Note: the PDK is modified. The flow below ran on IHP SG13G2 with a modified .lib file, in which the cells' delays, pin capacitances and power were randomly rescaled. The results are therefore not those of the original IHP SG13G2. The other PDK files (.lef, .gds, wire RC) are unchanged.

==> src/rtl/uart_tx_gen_pkg.sv <==
// Shared UART types: transmitter FSM states, parity modes, minimum frame length.
// The parity helper is also used by the receive path, so it takes a fixed-width
// argument and a runtime length instead of depending on a module parameter.
package uart_pkg;

    typedef enum logic [2:0] {
        IDLE,
        START,
        DATA,
        PARITY,
        STOP1,
        STOP2,
        BRK_REC
    } tx_state_e;

    typedef enum logic [1:0] {
        PAR_EVEN,
        PAR_ODD,
        PAR_MARK,
        PAR_SPACE
    } parity_e;

    localparam int unsigned MIN_LEN = 5;

    // Parity over data[len-1:0] only; bits at or above len are ignored.
    function automatic logic parity_bit(input logic [15:0] data,
                                        input logic [7:0]  len,
                                        input parity_e     ptype);
        logic p;
        p = 1'b0;
        for (int i = 0; i < 16; i++) begin
            if (i < int'(len)) begin
                p = p ^ data[i];
            end
        end
        case (ptype)
            PAR_EVEN:  return p;
            PAR_ODD:   return ~p;
            PAR_MARK:  return 1'b1;
            default:   return 1'b0;
        endcase
    endfunction

endpackage

==> src/rtl/uart_tx_gen_if.sv <==
// Valid/ready word interface between the bus-side source and the UART transmitter.
// master = data source (drives s_valid/s_data), slave = transmitter (drives s_ready).
// Transfer happens on a rising edge with s_valid && s_ready both high.
interface uart_tx_gen_if #(
    parameter int DATA_W = 8
) ();
    logic              s_valid;
    logic              s_ready;
    logic [DATA_W-1:0] s_data;

    modport master (output s_valid, output s_data, input s_ready);
    modport slave  (input s_valid, input s_data, output s_ready);
endinterface

==> src/rtl/uart_tx_gen_baud_gen.sv <==
// Baud timer: down-counter that marks the last clock of each serial bit.
// Latency: o_bit_end is combinational from the counter; bit length = max(i_div,1) clocks.
// Backpressure: none; i_load restarts the bit and latches the divisor for auto-reload.
// Ports: clk/rst_n, i_load + i_div (restart with new divisor), i_en (count), o_bit_end.
module uart_baud_gen #(
    parameter int DIV_W = 16
) (
    input  logic             clk,
    input  logic             rst_n,
    input  logic             i_load,
    input  logic [DIV_W-1:0] i_div,
    input  logic             i_en,
    output logic             o_bit_end
);
    logic [DIV_W-1:0] r_cnt;
    logic [DIV_W-1:0] r_reload;
    logic [DIV_W-1:0] w_div_m1;

    // Divisor 0 and 1 both give a one-clock bit.
    assign w_div_m1 = (i_div == '0) ? '0 : i_div - DIV_W'(1);

    always_ff @(posedge clk or negedge rst_n) begin
        if (!rst_n) begin
            r_cnt    <= '0;
            r_reload <= '0;
        end else if (i_load) begin
            r_cnt    <= w_div_m1;
            r_reload <= w_div_m1;
        end else if (i_en) begin
            r_cnt <= (r_cnt == '0) ? r_reload : r_cnt - DIV_W'(1);
        end
    end

    assign o_bit_end = i_en && (r_cnt == '0);
endmodule

==> src/rtl/uart_tx_gen.sv <==
// UART transmitter with one-entry holding buffer, programmable baud, parity, stop bits, break.
// Latency: word accepted on edge N launches START on edge N+1 when idle; back-to-back frames are gap-free.
// Backpressure: s_ready = holding buffer empty; freed the cycle a frame launches or is rejected.
// Ports: tx_clk/rst (async active-low); divisor/length/parity_en/parity_type/stop2 are snapshotted
// with each accepted word; brk requests a break while idle; s_if carries the word handshake;
// tx serial out (idle high), tx_busy, tx_done (last clock of final stop), tx_err (bad length).
module uart_tx_gen
    import uart_pkg::*;
#(
    parameter int DATA_W = 8,
    parameter int DIV_W  = 16,
    parameter int LEN_W  = 4
) (
    input  logic             tx_clk,
    input  logic             rst,
    input  logic [DIV_W-1:0] divisor,
    input  logic [LEN_W-1:0] length,
    input  logic             parity_en,
    input  logic [1:0]       parity_type,
    input  logic             stop2,
    input  logic             brk,
    uart_tx_gen_if.slave     s_if,
    output logic             tx,
    output logic             tx_busy,
    output logic             tx_done,
    output logic             tx_err
);
    typedef struct packed {
        logic [DIV_W-1:0] div;
        logic [LEN_W-1:0] len;
        logic             pen;
        parity_e          ptype;
        logic             stop2;
    } cfg_t;

    tx_state_e         r_state, w_state_nxt;
    logic              r_hold_full;
    logic [DATA_W-1:0] r_hold_data;
    cfg_t              r_hold_cfg;
    logic [DATA_W-1:0] r_shift;
    logic [LEN_W-1:0]  r_bit_cnt;
    logic [LEN_W-1:0]  r_len;
    logic              r_pen;
    logic              r_stop2;
    logic              r_par;
    logic              r_brk;
    logic              r_err;

    logic              w_accept;
    logic              w_try;
    logic              w_launch;
    logic              w_drop;
    logic              w_len_ok;
    logic              w_load;
    logic [DIV_W-1:0]  w_load_div;
    logic              w_bit_end;
    logic              w_final_stop;

    assign w_accept = s_if.s_valid && !r_hold_full;
    assign s_if.s_ready = !r_hold_full;

    assign w_len_ok = (32'(r_hold_cfg.len) >= MIN_LEN) && (32'(r_hold_cfg.len) <= DATA_W);

    assign w_final_stop = (r_state == STOP2) || (r_state == STOP1 && !r_stop2);

    uart_baud_gen #(.DIV_W(DIV_W)) u_baud (
        .clk       (tx_clk),
        .rst_n     (rst),
        .i_load    (w_load),
        .i_div     (w_load_div),
        .i_en      (r_state != IDLE),
        .o_bit_end (w_bit_end)
    );

    always_ff @(posedge tx_clk or negedge rst) begin
        if (!rst) begin
            r_state <= IDLE;
        end else begin
            r_state <= w_state_nxt;
        end
    end

    // w_try marks every point where a buffered word may start: idle with no break,
    // end of break recovery, or the last clock of the final stop bit.
    always_comb begin
        w_state_nxt = r_state;
        w_try       = 1'b0;
        w_launch    = 1'b0;
        w_drop      = 1'b0;
        w_load      = 1'b0;
        w_load_div  = r_hold_cfg.div;
        case (r_state)
            IDLE: begin
                if (r_brk && !brk) begin
                    w_state_nxt = BRK_REC;
                    w_load      = 1'b1;
                    w_load_div  = divisor;
                end else if (!brk && !r_brk && r_hold_full) begin
                    w_try = 1'b1;
                end
            end
            START: begin
                if (w_bit_end) w_state_nxt = DATA;
            end
            DATA: begin
                if (w_bit_end && (r_bit_cnt == r_len - LEN_W'(1))) begin
                    w_state_nxt = r_pen ? PARITY : STOP1;
                end
            end
            PARITY: begin
                if (w_bit_end) w_state_nxt = STOP1;
            end
            STOP1: begin
                if (w_bit_end) begin
                    if (r_stop2) begin
                        w_state_nxt = STOP2;
                    end else begin
                        w_state_nxt = IDLE;
                        w_try       = r_hold_full;
                    end
                end
            end
            STOP2, BRK_REC: begin
                if (w_bit_end) begin
                    w_state_nxt = IDLE;
                    w_try       = r_hold_full;
                end
            end
            default: w_state_nxt = IDLE;
        endcase

        if (w_try) begin
            if (w_len_ok) begin
                w_launch    = 1'b1;
                w_state_nxt = START;
                w_load      = 1'b1;
                w_load_div  = r_hold_cfg.div;
            end else begin
                w_drop = 1'b1;
            end
        end
    end

    always_ff @(posedge tx_clk or negedge rst) begin
        if (!rst) begin
            r_hold_full <= 1'b0;
            r_hold_data <= '0;
            r_hold_cfg  <= '0;
            r_shift     <= '0;
            r_bit_cnt   <= '0;
            r_len       <= '0;
            r_pen       <= 1'b0;
            r_stop2     <= 1'b0;
            r_par       <= 1'b0;
            r_brk       <= 1'b0;
            r_err       <= 1'b0;
        end else begin
            // Launch/drop frees the buffer; an accept in the same cycle refills it.
            r_hold_full <= w_accept || (r_hold_full && !(w_launch || w_drop));
            if (w_accept) begin
                r_hold_data <= s_if.s_data;
                r_hold_cfg  <= '{div: divisor, len: length, pen: parity_en,
                                 ptype: parity_e'(parity_type), stop2: stop2};
            end
            if (w_launch) begin
                r_shift   <= r_hold_data;
                r_bit_cnt <= '0;
                r_len     <= r_hold_cfg.len;
                r_pen     <= r_hold_cfg.pen;
                r_stop2   <= r_hold_cfg.stop2;
                r_par     <= parity_bit(16'(r_hold_data), 8'(r_hold_cfg.len), r_hold_cfg.ptype);
            end else if (r_state == DATA && w_bit_end) begin
                r_shift   <= r_shift >> 1;
                r_bit_cnt <= r_bit_cnt + LEN_W'(1);
            end
            // Break is only honoured while idle; registering it keeps tx high out of reset.
            r_brk <= (r_state == IDLE) && brk;
            r_err <= w_drop;
        end
    end

    always_comb begin
        tx = 1'b1;
        case (r_state)
            IDLE:    tx = !r_brk;
            START:   tx = 1'b0;
            DATA:    tx = r_shift[0];
            PARITY:  tx = r_par;
            default: tx = 1'b1;
        endcase
    end

    assign tx_busy = (r_state != IDLE) || r_brk;
    assign tx_done = w_final_stop && w_bit_end;
    assign tx_err  = r_err;
endmodule

==> src/flat_wrapper.sv <==
// flat-port wrapper written by rule: the top's interface ports become plain ports
module uart_tx_gen_flat import uart_pkg::*;
#(
    parameter int DATA_W = 8,
    parameter int DIV_W  = 16,
    parameter int LEN_W  = 4
)
  (tx_clk, rst, divisor, length, parity_en, parity_type, stop2, brk, tx, tx_busy, tx_done, tx_err, s_if_s_valid, s_if_s_data, s_if_s_ready);
  uart_tx_gen_if #(.DATA_W(DATA_W)) s_if_i ();
  input  logic tx_clk;
  input  logic rst;
  input  logic [DIV_W-1:0] divisor;
  input  logic [LEN_W-1:0] length;
  input  logic parity_en;
  input  logic [1:0] parity_type;
  input  logic stop2;
  input  logic brk;
  output logic tx;
  output logic tx_busy;
  output logic tx_done;
  output logic tx_err;
  input wire logic [$bits(s_if_i.s_valid)-1:0] s_if_s_valid;
  input wire logic [$bits(s_if_i.s_data)-1:0] s_if_s_data;
  output wire logic [$bits(s_if_i.s_ready)-1:0] s_if_s_ready;
  assign s_if_i.s_valid = s_if_s_valid;
  assign s_if_i.s_data = s_if_s_data;
  assign s_if_s_ready = s_if_i.s_ready;
  uart_tx_gen #(.DATA_W(DATA_W), .DIV_W(DIV_W), .LEN_W(LEN_W)) u_core (.tx_clk(tx_clk), .rst(rst), .divisor(divisor), .length(length), .parity_en(parity_en), .parity_type(parity_type), .stop2(stop2), .brk(brk), .s_if(s_if_i), .tx(tx), .tx_busy(tx_busy), .tx_done(tx_done), .tx_err(tx_err));
endmodule
==> config.mk <==
export PLATFORM = ihp-sg13g2
export DESIGN_NAME = uart_tx_gen_flat
export DESIGN_NICKNAME = d
export VERILOG_FILES = /design/src/rtl/uart_tx_gen_pkg.sv /design/src/rtl/uart_tx_gen_if.sv /design/src/rtl/uart_tx_gen_baud_gen.sv /design/src/rtl/uart_tx_gen.sv /design/src/flat_wrapper.sv
export SDC_FILE = /design/constraint.sdc
export NUM_CORES = 1
export LEC_CHECK = 0
export BUFFER_PORTS_ARGS = -buffer_cell sg13g2_buf_4
export CORE_AREA = 18 18 169 172
export CTS_BUF_LIST = sg13g2_buf_4
export DETAILED_ROUTE_END_ITERATION = 7
export DIE_AREA = 0 0 187 190
export LIB_FILES = /design/modified/sg13g2_stdcell_typ_1p20V_25C.lib
export PLACE_DENSITY = 0.61
export SYNTH_ARGS = -nofsm -noshare
export SYNTH_HDL_FRONTEND = slang
export SYNTH_SLANG_ARGS = --single-unit
==> constraint.sdc <==
create_clock -name tx_clk -period 5.6 [get_ports tx_clk]
set_clock_uncertainty 0.15 [all_clocks]
set_input_delay 1.12 -clock tx_clk [delete_from_list [all_inputs] [get_ports tx_clk]]
set_output_delay 1.12 -clock tx_clk [all_outputs]
set_load 0.01 [all_outputs]
==> ihp-sg13g2_excerpts/config.mk <==
# From ihp-sg13g2/config.mk (excerpt)
# The design's config.mk overrides what is set with ?=.
export DONT_USE_CELLS += \
sg13g2_lgcp_1 \
sg13g2_sighold \
sg13g2_slgcp_1 \
sg13g2_dfrbp_2
export MIN_ROUTING_LAYER    ?= Metal2
export MAX_ROUTING_LAYER    ?= Metal5
==> ihp-sg13g2_excerpts/tech.lef <==
# From ihp-sg13g2/lef/sg13g2_tech.lef (excerpt)
LAYER Metal1
  TYPE ROUTING ;
  DIRECTION HORIZONTAL ;
  PITCH 0.42 ;
  WIDTH 0.16 ;
END Metal1
LAYER Metal2
  TYPE ROUTING ;
  DIRECTION VERTICAL ;
  PITCH 0.48 ;
  WIDTH 0.20 ;
END Metal2
LAYER Metal3
  TYPE ROUTING ;
  DIRECTION HORIZONTAL ;
  PITCH 0.42 ;
  WIDTH 0.20 ;
END Metal3
LAYER Metal4
  TYPE ROUTING ;
  DIRECTION VERTICAL ;
  PITCH 0.48 ;
  WIDTH 0.20 ;
END Metal4
LAYER Metal5
  TYPE ROUTING ;
  DIRECTION HORIZONTAL ;
  PITCH 0.42 ;
  WIDTH 0.20 ;
END Metal5
# From ihp-sg13g2/lef/sg13g2_stdcell.lef (excerpt)
SITE CoreSite
  CLASS CORE ;
  SIZE 0.48 BY 3.78 ;
END CoreSite
==> ihp-sg13g2_excerpts/setRC.tcl <==
# From ihp-sg13g2/setRC.tcl (excerpt)
# Resistance in kohm and capacitance in pF, per um of wire. Final timing uses extracted values instead.
set_layer_rc -layer Metal2 -resistance 2.53519E-03 -capacitance 1.69121E-04
set_layer_rc -layer Metal3 -resistance 1.54329E-03 -capacitance 1.82832E-04
set_layer_rc -layer Metal4 -resistance 6.31424E-04 -capacitance 1.66454E-04
set_layer_rc -layer Metal5 -resistance 6.84051E-04 -capacitance 8.57431E-05
set_wire_rc -signal -resistance 2.07259E-03 -capacitance 1.73072E-04
set_wire_rc -clock -resistance 2.48603E-03 -capacitance 1.44812E-04
==> ihp-sg13g2_excerpts/modified/cells.lib <==
/* modified .lib: these are not the original PDK's values */
/* An excerpt, not the whole library; the values are the modified ones that the flow read. It holds,
   for a selection of cell families, the type with the most total area after synthesis of the first
   run. It also covers part of the worst setup path after synthesis of the first run. Some of that
   path's arcs have their delay table, with only the index points near the path's slews and loads.
   Of an arc's conditions, only those that set its delay on the path are kept. The other tables are
   samples, cut to their first index points. Other cells, attributes and tables are omitted. */
/* /design/modified/sg13g2_stdcell_typ_1p20V_25C.lib (modified) */
library (sg13g2_stdcell_typ_1p20V_25C) {
  delay_model : table_lookup;
  capacitive_load_unit (1,pf);
  leakage_power_unit : "1pW";
  time_unit : "1ns";
  voltage_unit : "1V";
  nom_voltage : 1.2;
  power_lut_template (POWER_7x7ds1) {
    variable_1 : input_transition_time;
    variable_2 : total_output_net_capacitance;
  }
  lu_table_template (TIMING_DELAY_7x7ds1) {
    variable_1 : input_net_transition;
    variable_2 : total_output_net_capacitance;
  }
  power_lut_template (passive_POWER_7x1ds1) {
    variable_1 : input_transition_time;
  }
  cell (sg13g2_a21oi_1) {
    area : 9.072;
    cell_leakage_power : 177.439;
    pin (Y) {
      direction : "output";
      function : "!((A1*A2)+B1)";
    }
    pin (A1) {
      direction : "input";
      capacitance : 0.00277281;
    }
    pin (A2) {
      direction : "input";
      capacitance : 0.00280553;
    }
    pin (B1) {
      direction : "input";
      capacitance : 0.00264803;
    }
  }
  cell (sg13g2_a221oi_1) {
    area : 14.5152;
    pin (Y) {
      direction : "output";
      function : "!((A1*A2)+(B1*B2)+C1)";
      timing () {
        related_pin : "A1";
        timing_sense : negative_unate;
        timing_type : combinational;
        when : "(A2 * !B1 * !B2 * !C1)";
        cell_fall (TIMING_DELAY_7x7ds1) {
          index_1 ("0.0186, 0.0966");
          index_2 ("0.001, 0.0234");
          values ( \
            "0.0867159, 0.255868", \
            "0.147758, 0.327054" \
          );
        }
      }
    }
    pin (A1) {
      direction : "input";
      capacitance : 0.00272923;
    }
    pin (A2) {
      direction : "input";
      capacitance : 0.00276227;
    }
    pin (B1) {
      direction : "input";
      capacitance : 0.00269057;
    }
    pin (B2) {
      direction : "input";
      capacitance : 0.00277894;
    }
    pin (C1) {
      direction : "input";
      capacitance : 0.00262743;
    }
  }
  cell (sg13g2_and2_1) {
    area : 9.072;
    cell_leakage_power : 167.884;
    pin (X) {
      direction : "output";
      function : "(A*B)";
      timing () {
        related_pin : "A";
        timing_sense : positive_unate;
        timing_type : combinational;
        cell_rise (TIMING_DELAY_7x7ds1) {
          index_1 ("0.0186, 0.0966, 0.174");
          index_2 ("0.001, 0.0234, 0.039");
          values ( \
            "0.0722643, 0.147239, 0.194876", \
            "0.107351, 0.183387, 0.23094", \
            "0.130376, 0.207313, 0.255112" \
          );
        }
      }
    }
    pin (A) {
      direction : "input";
      capacitance : 0.00256799;
    }
    pin (B) {
      direction : "input";
      capacitance : 0.00256148;
    }
  }
  cell (sg13g2_buf_1) {
    area : 7.2576;
    cell_leakage_power : 104.801;
    pin (X) {
      direction : "output";
      function : "A";
      timing () {
        related_pin : "A";
        timing_sense : positive_unate;
        timing_type : combinational;
        cell_fall (TIMING_DELAY_7x7ds1) {
          index_1 ("0.0186, 0.0966");
          index_2 ("0.001, 0.0234, 0.039");
          values ( \
            "0.0490094, 0.100339, 0.13278", \
            "0.0794976, 0.132186, 0.164689" \
          );
        }
      }
    }
    pin (A) {
      direction : "input";
      capacitance : 0.00235393;
    }
  }
  cell (sg13g2_dfrbpq_1) {
    area : 48.9888;
    cell_leakage_power : 964.875;
    pin (Q) {
      direction : "output";
      function : "IQ";
      timing () {
        related_pin : "CLK";
        timing_sense : non_unate;
        timing_type : rising_edge;
        cell_rise (TIMING_DELAY_7x7ds1) {
          index_1 ("0.0186, 0.0966, 0.174");
          index_2 ("0.001, 0.0234");
          values ( \
            "0.259478, 0.367783", \
            "0.321846, 0.431105", \
            "0.364456, 0.473515" \
          );
        }
      }
    }
    pin (CLK) {
      direction : "input";
      capacitance : 0.00191108;
      internal_power () {
        rise_power (passive_POWER_7x1ds1) {
          index_1 ("0.0186, 0.0966, 0.174");
          values ( \
            "0.0148027, 0.0142851, 0.0143204" \
          );
        }
      }
    }
    pin (D) {
      direction : "input";
      capacitance : 0.000979538;
    }
    pin (RESET_B) {
      direction : "input";
      capacitance : 0.0035098;
    }
    ff (IQ,IQN) {
      clear : "RESET_B'";
      clocked_on : "CLK";
      next_state : "D";
    }
  }
  cell (sg13g2_inv_1) {
    area : 5.4432;
    cell_leakage_power : 115.296;
    pin (Y) {
      direction : "output";
      function : "!(A)";
      timing () {
        related_pin : "A";
        timing_sense : negative_unate;
        timing_type : combinational;
        cell_rise (TIMING_DELAY_7x7ds1) {
          index_1 ("0.0186, 0.0966");
          index_2 ("0.001, 0.0234, 0.039");
          values ( \
            "0.0269398, 0.111215, 0.167859", \
            "0.0521818, 0.166866, 0.225768" \
          );
        }
      }
    }
    pin (A) {
      direction : "input";
      capacitance : 0.00295347;
    }
  }
  cell (sg13g2_mux2_1) {
    area : 18.144;
    cell_leakage_power : 448.337;
    pin (X) {
      direction : "output";
      function : "(!S*A0)+(S*A1)";
      internal_power () {
        related_pin : "S";
        rise_power (POWER_7x7ds1) {
          index_1 ("0.0186, 0.0966");
          index_2 ("0.001, 0.0234");
          values ( \
            "0.00689835, 0.0071876", \
            "0.00682893, 0.00710351" \
          );
        }
      }
    }
    pin (A0) {
      direction : "input";
      capacitance : 0.00219663;
    }
    pin (A1) {
      direction : "input";
      capacitance : 0.00227884;
    }
    pin (S) {
      direction : "input";
      capacitance : 0.00398974;
    }
  }
  cell (sg13g2_mux2_2) {
    area : 19.9584;
    pin (X) {
      direction : "output";
      function : "(!S*A0)+(S*A1)";
      timing () {
        related_pin : "A0";
        timing_sense : positive_unate;
        timing_type : combinational;
        cell_fall (TIMING_DELAY_7x7ds1) {
          index_1 ("0.0186, 0.0966");
          index_2 ("0.001, 0.0468");
          values ( \
            "0.192444, 0.337212", \
            "0.246973, 0.392116" \
          );
        }
      }
    }
    pin (A0) {
      direction : "input";
      capacitance : 0.00218994;
    }
    pin (A1) {
      direction : "input";
      capacitance : 0.00227146;
    }
    pin (S) {
      direction : "input";
      capacitance : 0.00398332;
    }
  }
  cell (sg13g2_nand2_1) {
    area : 7.2576;
    cell_leakage_power : 153.554;
    pin (Y) {
      direction : "output";
      function : "!(A*B)";
      timing () {
        related_pin : "A";
        timing_sense : negative_unate;
        timing_type : combinational;
        cell_rise (TIMING_DELAY_7x7ds1) {
          index_1 ("0.0186, 0.0966, 0.174");
          index_2 ("0.001, 0.0234");
          values ( \
            "0.0204462, 0.0781743", \
            "0.039335, 0.116562", \
            "0.0487614, 0.146977" \
          );
        }
      }
    }
    pin (A) {
      direction : "input";
      capacitance : 0.00199129;
    }
    pin (B) {
      direction : "input";
      capacitance : 0.0020549;
    }
  }
  cell (sg13g2_nor3_1) {
    area : 9.072;
    cell_leakage_power : 184.463;
    pin (Y) {
      direction : "output";
      function : "!(A+B+C)";
    }
    pin (A) {
      direction : "input";
      capacitance : 0.00207758;
    }
    pin (B) {
      direction : "input";
      capacitance : 0.00208536;
    }
    pin (C) {
      direction : "input";
      capacitance : 0.00200014;
    }
  }
  cell (sg13g2_nor3_2) {
    area : 16.3296;
    pin (Y) {
      direction : "output";
      function : "!(A+B+C)";
      timing () {
        related_pin : "B";
        timing_sense : negative_unate;
        timing_type : combinational;
        cell_rise (TIMING_DELAY_7x7ds1) {
          index_1 ("0.0186, 0.0966");
          index_2 ("0.001, 0.0468");
          values ( \
            "0.0653445, 0.272089", \
            "0.090136, 0.301473" \
          );
        }
      }
    }
    pin (A) {
      direction : "input";
      capacitance : 0.00397419;
    }
    pin (B) {
      direction : "input";
      capacitance : 0.00396874;
    }
    pin (C) {
      direction : "input";
      capacitance : 0.00384458;
    }
  }
  cell (sg13g2_o21ai_1) {
    area : 9.072;
    cell_leakage_power : 136.771;
    pin (Y) {
      direction : "output";
      function : "!((A1+A2)*B1)";
      timing () {
        related_pin : "A1";
        timing_sense : negative_unate;
        timing_type : combinational;
        cell_rise (TIMING_DELAY_7x7ds1) {
          index_1 ("0.0186, 0.0966, 0.174");
          index_2 ("0.001, 0.0234, 0.039");
          values ( \
            "0.0634994, 0.212446, 0.314435", \
            "0.0905809, 0.24323, 0.345488", \
            "0.10819, 0.269577, 0.372209" \
          );
        }
      }
      internal_power () {
        related_pin : "B1";
        rise_power (POWER_7x7ds1) {
          index_1 ("0.0186, 0.0966, 0.174");
          index_2 ("0.001, 0.0234");
          values ( \
            "0.00138091, 0.00179967", \
            "0.00125586, 0.00160722", \
            "0.00137676, 0.00148926" \
          );
        }
      }
    }
    pin (A1) {
      direction : "input";
      capacitance : 0.00286582;
    }
    pin (A2) {
      direction : "input";
      capacitance : 0.00283951;
    }
    pin (B1) {
      direction : "input";
      capacitance : 0.00272819;
    }
  }
  cell (sg13g2_or4_1) {
    area : 14.5152;
    cell_leakage_power : 183.681;
    pin (X) {
      direction : "output";
      function : "(A+B+C+D)";
      timing () {
        related_pin : "D";
        timing_sense : positive_unate;
        timing_type : combinational;
        cell_fall (TIMING_DELAY_7x7ds1) {
          index_1 ("0.0186, 0.0966");
          index_2 ("0.001, 0.0234, 0.039");
          values ( \
            "0.13931, 0.225165, 0.266642", \
            "0.16491, 0.251115, 0.292216" \
          );
        }
      }
    }
    pin (A) {
      direction : "input";
      capacitance : 0.00191501;
    }
    pin (B) {
      direction : "input";
      capacitance : 0.00184789;
    }
    pin (C) {
      direction : "input";
      capacitance : 0.00182365;
    }
    pin (D) {
      direction : "input";
      capacitance : 0.00176289;
    }
  }
  cell (sg13g2_xor2_1) {
    area : 14.5152;
    cell_leakage_power : 356.697;
    pin (X) {
      direction : "output";
      function : "(A^B)";
      timing () {
        related_pin : "A";
        timing_sense : non_unate;
        timing_type : combinational;
        cell_rise (TIMING_DELAY_7x7ds1) {
          index_1 ("0.0186, 0.0966, 0.174");
          index_2 ("0.001, 0.0234, 0.039");
          values ( \
            "0.0869148, 0.282187, 0.415929", \
            "0.129263, 0.331175, 0.465352", \
            "0.155178, 0.372412, 0.507713" \
          );
        }
      }
    }
    pin (A) {
      direction : "input";
      capacitance : 0.00482603;
    }
    pin (B) {
      direction : "input";
      capacitance : 0.00431391;
    }
  }
}
Results with the modified .lib:
### Word level (Yosys, flattened, before mapping)

Index checks and enable logic that the tools add are counted.
W data, S select, Z words.

* word-level logic and storage cells: 133
* output and inout bits: 5
* register bits: 89
* bits of input ports: 36

* equality and inequality tests: 9
* magnitude comparators: 10
* bitwise gates (word level): 8
* reduce and logical (&&, ||, !) cells: 29
* add/subtract/negate cells: 4
* mux-type cells: 55

Operator list (count)
* $mux W16: 8
* $logic_not A16 Y1: 2
* $sub A16 B1 Y16 const B: 2
* $mux W3: 10
* $mux W1: 29
* $pmux W3 S6: 1
* $lt A3 B4 Y1 const A: 4
* $mux W8: 2
* $logic_and A1 B1 Y1: 12
* $eq A3 B3 Y1 const B: 3
* $lt A1 B4 Y1 const A: 2
* $lt A2 B4 Y1 const A: 2
* $mux W4: 2
* $xor A1 B1 Y1: 7
* $eq A3 B2 Y1 const B: 2
* $pmux W1 S3: 2
* $logic_not A1 Y1: 5
* $add A4 B1 Y4 const B: 1
* $eq A4 B4 Y1: 1
* $ge A4 B3 Y1 const B: 1
* $le A4 B4 Y1 const B: 1
* $logic_or A1 B1 Y1: 4
* $pmux W1 S4: 1
* $reduce_bool A2 Y1: 2
* other kinds (9): 9

### Longest topological paths before layout

Gate-level depths: netlist of the first run.

* depth after elaboration: 31
* depth in mapped cells: 11
* depth with buffers taken out: 7

### Cells and area by module

A second synthesis of the first run with hierarchy kept.

* cell total of the unflattened synthesis: 499
* area, all modules: 8664.9 um2

Modules (own cells, without submodules)
* uart_tx_gen: sequential area each 2792.4 um2, cells each 264, instances 1, area each 5096.3 um2
* uart_baud_gen: sequential area each 1567.6 um2, cells each 235, instances 1, area each 3568.6 um2

### Least setup slack after synthesis of the first run

Ideal clock, no wire load.

* path kind: input to register
* start point: input port divisor[1]
* end point: register u_core.u_baud.r_cnt[15]
* path slack: 2.930 ns
* buffers on the path: 1
* setup time: 0.208 ns
* required time: 5.242 ns
* stages: 7
* arrival time: 2.312 ns
* cell sequence: or4_1 -> buf_1 -> or4_1 -> mux2_2 -> nor3_2 -> a221oi_1 -> a21o_1

* word-level cells in the longest chain between the ends: 7
* elaborated cells on any way between the ends: 8
* those cells by class: add/sub: 1; mux: 6; reduce/logical: 1

Ends and longest elaborated chain
* from (decl): RTL line flat_wrapper.sv:12 `input logic [DIV_W-1:0] divisor;`
* $mux W16 *: RTL line uart_tx_gen.sv:94 `if (r_brk && !brk) begin`
* $mux W16 *: RTL line uart_tx_gen.sv:92 `case (r_state)`
* $mux W16: RTL line uart_tx_gen.sv:133 `if (w_len_ok) begin`
* $mux W16 *: RTL line uart_tx_gen.sv:132 `if (w_try) begin`
* $sub A16 B1 Y16 or $logic_not A16 Y1 (tied branches): RTL line uart_tx_gen_baud_gen.sv:20 `assign w_div_m1 = (i_div == '0) ? '0 : i_div - DIV_W'(1);`
* $mux W16 *: RTL line uart_tx_gen_baud_gen.sv:20
* $mux W16 *: RTL line uart_tx_gen_baud_gen.sv:26 `end else if (i_load) begin`
* to (signal assigned): RTL line uart_tx_gen_baud_gen.sv:27 `r_cnt <= w_div_m1;`
* to (signal assigned): RTL line uart_tx_gen_baud_gen.sv:30 `r_cnt <= (r_cnt == '0) ? r_reload : r_cnt - DIV_W'(1);`
* to (decl): RTL line uart_tx_gen_baud_gen.sv:15 `logic [DIV_W-1:0] r_cnt;`

Every way passes the cells marked *; elsewhere a longest branch is shown, timed or not.
A chain may end at the register's enable or synchronous reset.

### Worst setup path after layout of the first run

* start point: register u_core.u_baud.r_cnt[11]
* end point: output port tx_done

* word-level cells in the longest chain between the ends: 3

Ends and longest elaborated chain
* $logic_not A16 Y1: RTL line uart_tx_gen_baud_gen.sv:34 `assign o_bit_end = i_en && (r_cnt == '0);`
* $logic_and A1 B1 Y1: RTL line uart_tx_gen_baud_gen.sv:34
* $logic_and A1 B1 Y1: RTL line uart_tx_gen.sv:194 `assign tx_done = w_final_stop && w_bit_end;`
* to (decl): RTL line flat_wrapper.sv:20 `output logic tx_done;`

No other way between the ends.

### Cells and area after synthesis of the first run, for the excerpt's cell types

Cells by type
* dfrbpq_1: count 89, total area 4360.0 um2
* mux2_1: count 61, total area 1106.8 um2
* o21ai_1: count 65, total area 589.7 um2
* nand2_1: count 34, total area 246.8 um2
* nor3_1: count 25, total area 226.8 um2
* a21oi_1: count 24, total area 217.7 um2
* inv_1: count 31, total area 168.7 um2
* xor2_1: count 11, total area 159.7 um2
* buf_1: count 19, total area 137.9 um2
* and2_1: count 13, total area 117.9 um2
* or4_1: count 5, total area 72.6 um2
* a221oi_1: count 3, total area 43.5 um2
* mux2_2: count 2, total area 39.9 um2
* nor3_2: count 1, total area 16.3 um2
* types not in the excerpt (21): count 133, total area 1440.4 um2
* all cells: count 516, total area 8944.8 um2

### Slew, load and delay along the worst setup path after synthesis of the first run

Ideal clock, no wire load.

* path kind: input to register
* arrival at the input port: 1.1200 ns

Arc by arc
* or4_1: timing arc A to X, edge in and out fall to fall, input slew 0.0000 ns, fanout 1, load 0.0023 pF, cell delay 0.1834 ns
* buf_1: timing arc A to X, edge in and out fall to fall, input slew 0.0395 ns, fanout 5, load 0.0100 pF, cell delay 0.0780 ns
* or4_1: timing arc D to X, edge in and out fall to fall, input slew 0.0383 ns, fanout 2, load 0.0041 pF, cell delay 0.1578 ns
* mux2_2: timing arc A0 to X, edge in and out fall to fall, input slew 0.0452 ns, fanout 4, load 0.0153 pF, cell delay 0.2562 ns
* nor3_2: timing arc B to Y, edge in and out fall to rise, input slew 0.0905 ns, fanout 2, load 0.0067 pF, cell delay 0.1146 ns
* a221oi_1: timing arc A1 to Y, edge in and out rise to fall, input slew 0.0881 ns, fanout 2, load 0.0047 pF, cell delay 0.1707 ns
* a21o_1: timing arc B1 to X, edge in and out fall to fall, input slew 0.1430 ns, fanout 1, load 0.0010 pF, cell delay 0.2310 ns

* arrival time: 2.3117 ns
* required time: 5.2420 ns
* path slack: 2.9303 ns

Results with the modified .lib:
==> results by group, run 1 <==
Floorplan
  – Row cnt: 40
  – CORE AREA: 22,790 um^2
  – Width of the chip: around 190 um
  – Die height: 190 um
  – Starting density of the core: 0.3925
  – IO Pins: 41
  – Tap cells: 0
  – Die area: approximately 36,000 um^2

Min path
  – HP Class: flop to flop
  – Min-delay src: u_core.r_hold_cfg[3]

Timing
  – Max-fanout violation count: 1
  – Final min period: 2.986 ns
  – Final worst path period share: 0.5333
  – Endpoints failing setup: 0
  – Worst Max-Slew Pin Slew: between 0.4 and 0.5 ns
  – Final max-slew violation count: 0
  – Maximum clock frequency: between 300 and 400 MHz
  – RSZ-0062 raised after global routing: false
  – Final hold vios: 0
  – Relative slew slack: 0.8301
  – Setup TNS: 0 ns

Finish
  – Filler cells: 1,379
  – Fraction of layout cells with a size suffix above 1: 0.1171
  – Final net count: between 600 and 700
  – Ant diodes: 0
  – P&R area growth vs syn: 9.391%
  – Final instance area: 9785 um^2

Setup path
  – Crit path cell chain: or2_1 -> nor4_2 -> nand4_1 -> nor4_1 -> buf_4
  – CP bufs+invs: 1
  – Worst setup path start: u_core.u_baud.r_cnt[11]
  – CP delay by family, top: simple AND/OR/NAND/NOR gates
  – Critical-path top delay cell: nand4_1
  – CP peak stage delay: ~0.36 ns
  – Arrival time at the worst endpoint: around 1.7 ns
  – Worst r2r src: u_core.u_baud.r_cnt[11]
  – Critical path peak fanout: 7
  – CP Launch Type: flop
  – WS Path Type: flop to primary output
  – CP required: around 4.3 ns
  – Critical path capture point type: primary output

Route
  – Routed Antenna Nets: 0
  – Metal4 WL: 141 um
  – Total number of vias: roughly 3.8k
  – Avg WL per Cell: roughly 25 um
  – Initial DRT Pass Iterations: 5
  – Iter 0 DRT Violations: 169
  – Metal2 WL: approximately 8 mm
  – Total Wirelength: ~15 mm
  – Metal3 wire len: ~6.7 mm
  – DRC: 0
  – Routed vias/inst: about 6.4

Clock tree
  – Number of post-CTS setup repair buffers: 0
  – Clk slew on worst S/H paths: approximately 0.040 ns
  – Post-cts sizing count: 0
  – CTS Sinks: just under 90
  – CTS Buf Count: 17
  – CTS tree: built
  – CTS root buf: buf_4
  – CTS Buffer Depth: 2
  – Worst skew pair latency: roughly 0.27 ns
  – Cts hold-fix bufs: 0
  – CTS H-tree depth: 4

Synthesis
  – Synth Register Bits: slightly below 90
  – Yosys warning count: 1
  – Syn Nets: between 500 and 600
  – Count of unique library cells instantiated by Yosys: 35
  – Sequential share of the synthesized area: 0.4874
  – Top cells by area, synth: dfrbpq_1, mux2_1, o21ai_1, nand2_1, nor3_1
  – Area share of the largest cell type after synthesis: 0.4874
  – Post-synth top area cell: dfrbpq_1
  – Syn Inst Count: 516
  – Post-synth design cell area: approximately 9000 um^2
  – Syn avg cell area: between 15 and 20 um^2

GRT
  – Initial antenna violation count: 0
  – Largest net degree at the start of global routing: 17
  – Grt ovf: 0
  – First-pass GRT wire length: around 24 mm
  – Vias in the first global route: roughly 3.9k
  – GRT Total Usage: 0.05827

Placement
  – Routability Congestion: 0.4836
  – Port bufs: 40
  – Placement Cell Area: about 9500 um^2
  – Hpwl dp: 11.70 mm

Flow run
  – Number of max-cap violations: 0

Status
  – Failing checks: max-fanout violations
  – Status: finished, violations left

Power
  – LEAKAGE: 1473 nW
  – Max IR drop VDD: between 1.5 and 2 mV
  – PwrDens: between 150 and 200 nW/um^2
## metal layers
metal | up-vias | track usage | part of all wire
Metal5 | - | 0 | 0.0013
Metal4 | 3 | 0.0001230 | 0.0095
Metal3 | 47 | 0.09549 | 0.45
Metal2 | 1697 | 0.1416 | 0.54
Metal1 | 2017 | - | -
## worst reg2reg max path: stages (launching register included)
cell	delay, ns
dfrbpq_1	0.33
or2_1	0.14
nor4_2	0.21
and4_1	0.28
buf_1	0.15
a22oi_1	0.32
nor2_2	0.24
buf_1	0.22
mux2_1	0.33
## cells in the mapped netlist, drive strengths merged
cell type	number
nand3b	4
nor2b	9
nand3	13
and2	14
a22oi	6
a21oi	24
and4	1
or2	4
or3	3
nand4	5
o21ai	65
dfrbpq	89
nor2	30
a221oi	3
inv	31
and3	1
buf	31
nand2	35
mux2	63
or4	5
a21o	5
xnor2	9
xor2	11
nor3	26
nand2b	11
nor4	18
## layout make-up
cell class,count,area [um^2],share of cell area
Clock inverter,7,38.10,0.003894
Timing Repair Buffer,80,870.9,0.08900
Inverter,31,168.7,0.01724
Clock buffer,17,246.8,0.02522
Multi-Input combinational cell,365,4101,0.4191
Sequential cell,89,4360,0.4456
## metrics by stage
step	worst slack [ns]	instances	hold slack (ns)	total power, mW	util
finish	2.614	589	0.2883	1.755	0.4294
global route	2.336	589	0.3134	1.817	0.4294
CTS	2.533	589	0.2976	1.765	0.4294
detailed placement	2.512	565	0.2802	1.540	0.4169
global placement	2.581	565	0.2748	1.537	0.4169
floorplan	2.930	516	0.2281	1.472	-
## power breakdown
part / switching [mW] / internal [mW]
Clock: 0.118 / 0.109
Sequential: 0.0536 / 1.27
Combinational: 0.0751 / 0.124
## kinds of logic after synthesis
kind of cell / synth area share
DFF: 0.4874
muxes: 0.1282
buffers and inverters: 0.05416
and+or+nand+nor: 0.1882
xor gates and xnor gates: 0.03246
AOI/OAI and AO/OA: 0.1095
## cells in the final DEF, fill, tap and decap left out
cell type,netlist,routed
buf_1,19,40
nor2b_1,9,9
xor2_1,11,11
dfrbpq_1,89,89
and2_2,1,1
nand3b_1,4,4
and3_1,1,1
nand2_2,1,1
or4_1,5,5
nand4_1,5,5
nor3_1,25,25
a21o_1,5,5
nand3_1,13,13
or3_1,3,3
xnor2_1,9,9
mux2_1,61,61
and2_1,13,13
a21oi_1,24,24
nor4_1,13,13
mux2_2,2,2
and4_1,1,1
nor4_2,5,5
nand2_1,34,34
a221oi_1,3,3
a22oi_1,6,6
nor3_2,1,1
nor2_1,28,28
buf_4,2,57
nand2b_1,11,11
or2_1,4,4
inv_1,31,38
o21ai_1,65,65
nor2_2,2,2
## sequential cells by signal, indices dropped and copies added (netlist names)
| signal | flops |
|---|---|
| u_core.r_par | 1 |
| u_core.r_hold_full | 1 |
| u_core.r_hold_data | 8 |
| u_core.r_state | 3 |
| u_core.r_shift | 8 |
| u_core.r_brk | 1 |
| u_core.r_stop2 | 1 |
| u_core.u_baud.r_reload | 16 |
| u_core.r_pen | 1 |
| u_core.r_bit_cnt | 4 |
| u_core.r_len | 4 |
| u_core.u_baud.r_cnt | 16 |
| u_core.r_hold_cfg | 24 |
| u_core.tx_err | 1 |
## worst paths after layout
kind | end | slack [ns] | cells after the start
hold reg to reg | u_core.r_pen | 0.29 | 2
min in group asynchronous | u_core.r_hold_data[6] | 1.11 | 2
hold / removal | u_core.r_pen | 0.29 | 2
max in group asynchronous | u_core.u_baud.r_reload[15] | 3.57 | 5
setup reg to reg | u_core.r_shift[5] | 3.03 | 8
setup / recovery | tx_done | 2.61 | 5
Note: power is estimated with default switching activity, not from simulation.
==> inputs of run 2 (changes only) <==
Settings changed: ABC_AREA set to 1, CORE_AREA 18 18 169 172 to 18 18 172 175, DIE_AREA 0 0 187 190 to 0 0 190 193.
Clock period 5.6 ns to 3 ns, I/O delays scaled along.
Results with the modified .lib:
==> results by group, run 2 <==
Timing
  – Hold WS: approximately 0.27 ns
  – Setup TNS: 0 ns
  – Final worst path period share: 0.9016
  – Endpoints failing setup: 0
  – Final setup margin: 0.2952 ns
  – Worst Max-Slew Pin Slew: 0.2881 ns
  – RSZ-0062 raised after global routing: false
  – Final max-slew violation count: 0
  – Relative slew slack: 0.8851
  – Max-fanout violation count: 1
  – Final hold vios: 0
  – Final min period: between 2 and 3 ns
  – Maximum clock frequency: between 300 and 400 MHz

Placement
  – Routability Congestion: 0.5064
  – Port bufs: 40
  – Placed Cells: a little over 700
  – Hpwl dp: approximately 13 mm
  – Place WS: 0.2404 ns

Status
  – Failing checks: max-fanout violations
  – Status: finished, violations left

Route
  – Metal4 WL: between 150 and 200 um
  – Metal2 WL: between 7 and 8 mm
  – DRC: 0
  – Routed Antenna Nets: 0
  – Metal3 wire len: 7.755 mm
  – Total Wirelength: between 15 and 20 mm
  – Avg WL per Cell: roughly 22 um
  – Iter 0 DRT Violations: between 150 and 200
  – Total number of vias: roughly 4.2k
  – Routed vias/inst: around 5.7
  – Initial DRT Pass Iterations: 4

Min path
  – HP Class: flop to flop
  – Worst hold path depth: 2

Setup path
  – Arrival time at the worst endpoint: about 2.0 ns
  – CP Launch Type: flop
  – WS Path Type: flop to primary output
  – Critical path peak fanout: 4
  – Critical path capture point type: primary output
  – CP required: 2.25 ns
  – R2R depth: 16

Finish
  – Fraction of layout cells with a size suffix above 1: 0.1475
  – Multi-input logic area: 3997 um^2
  – Final net count: between 700 and 800
  – Filler cells: about 1.5k
  – Commonest cells after routing, fill and taps aside: nand2_1, inv_1, dfrbpq_1, o21ai_1, buf_4
  – Ant diodes: 0
  – Largest regs: u_core.r_hold_cfg x24, u_core.u_baud.r_cnt x16, u_core.u_baud.r_reload x16
  – P&R area growth vs syn: 9.160%
  – Final Non-Filler Cells: 732
  – Seq. cell area: 4360 um^2
  – Fin util: 0.4251
  – Max reg flops: 24
  – Largest Register: u_core.r_hold_cfg
  – Most common cell after layout, fill and taps aside: nand2_1

Synthesis
  – Top cells by area, synth: dfrbpq_1, nand2_1, o21ai_1, inv_1, nor2_1
  – Syn Inst Count: 646
  – Most common cell in the netlist: nand2_1
  – Syn avg cell area: 14.35 um^2
  – Primary FF master, synth: dfrbpq_1
  – Post-synth design cell area: about 9300 um^2
  – Yosys warning count: 1
  – Top post-synthesis cells by count: nand2_1, dfrbpq_1, inv_1, o21ai_1, nor2_1
  – Area share of the largest cell type after synthesis: 0.4704
  – Post-synth top area cell: dfrbpq_1
  – Sequential share of the synthesized area: 0.4704
  – Syn Nets: approximately 680
  – Synth Register Bits: between 80 and 90
  – Count of unique library cells instantiated by Yosys: 26

GRT
  – Vias in the first global route: 4,436
  – Initial antenna violation count: 0
  – Largest net degree at the start of global routing: 17
  – GRT Total Usage: 0.06164
  – First-pass GRT wire length: approximately 26 mm
  – Grt ovf: 0

Floorplan
  – Tap cells: 0
  – Width of the chip: 190 um
  – Die height: roughly 190 um
  – Row cnt: 41
  – Starting density of the core: 0.3894
  – IO Pins: 41
  – CORE AREA: about 24,000 um^2
  – Die area: 36,670 um^2

Power
  – PwrDens: about 470 nW/um^2
  – Max IR drop VDD: a little under 6 mV
  – LEAKAGE: approximately 1500 nW

Clock tree
  – Clk slew on worst S/H paths: about 0.04 ns
  – CTS root buf: buf_4
  – CTS Sinks: slightly below 90
  – CTS tree: built
  – Worst skew pair latency: 0.28 ns
  – CTS H-tree depth: 4
  – CTS Buf Count: 17
  – CTS Buffer Depth: 2
  – Cts hold-fix bufs: 0
  – Number of post-CTS setup repair buffers: 0
  – Post-cts sizing count: 0

Flow run
  – Number of max-cap violations: 0
run 2: layout make-up:
cell class	count	area share
clock buffers	17	0.02439
clock inverters	7	0.003765
inverters	84	0.04662
multi-input cells	439	0.3950
flip-flops and latches	89	0.4309
repair buffers	96	0.09934
run 2: path summary, 6_finish.rpt:
kind,from,slack (ns),end
max in group asynchronous,rst,1.60,u_core.r_hold_cfg[4]
max,u_core.u_baud.r_cnt[0],0.30,tx_done
min reg2reg,u_core.r_hold_cfg[16],0.27,u_core.r_hold_cfg[16]
min in group asynchronous,rst,0.44,u_core.u_baud.r_cnt[2]
min,u_core.r_hold_cfg[16],0.27,u_core.r_hold_cfg[16]
max reg2reg,u_core.r_state[0],0.37,u_core.u_baud.r_cnt[8]
run 2: stage by stage:
stage | area (um^2) | total power, mW
final | 10120 | 4.745
after CTS | 10120 | 4.763
after floorplan | 9270 | 4.052
after detailed placement | 9834 | 4.332
after global placement | 9834 | 4.300
after global routing | 10120 | 5.004
run 2: critical path, stage by stage, from the launching register on:
cell and delay (ns):
dfrbpq_1 0.34, nor2_2 0.11, nand4_1 0.21, nor3_2 0.15, nand4_1 0.16, nor3_2 0.17
nand4_1 0.16, nor2_2 0.08, nand3_1 0.13, inv_1 0.08, buf_4 0.10
run 2: logic make-up after synthesis:
kind of cell	count (synthesis)	share of synthesized area
compound gates	120	0.1178
xor+xnor	26	0.04071
buf+inv	118	0.09845
flops	89	0.4704
mux	6	0.01174
simple gates	287	0.2609
run 2: report_power, final:
group | internal (mW) | switching [mW] | total (mW)
Sequential | 3.05 | 0.165 | 3.22
Combinational | 0.553 | 0.537 | 1.09
Clock | 0.204 | 0.231 | 0.436
Total | 3.81 | 0.933 | 4.74
run 2: layer usage:
metal	global-route usage	up-vias	part of all wire
Metal5	0	-	0
Metal4	0	0	0.013
Metal3	0.1079	42	0.49
Metal2	0.1425	1861	0.50
Metal1	-	2286	-
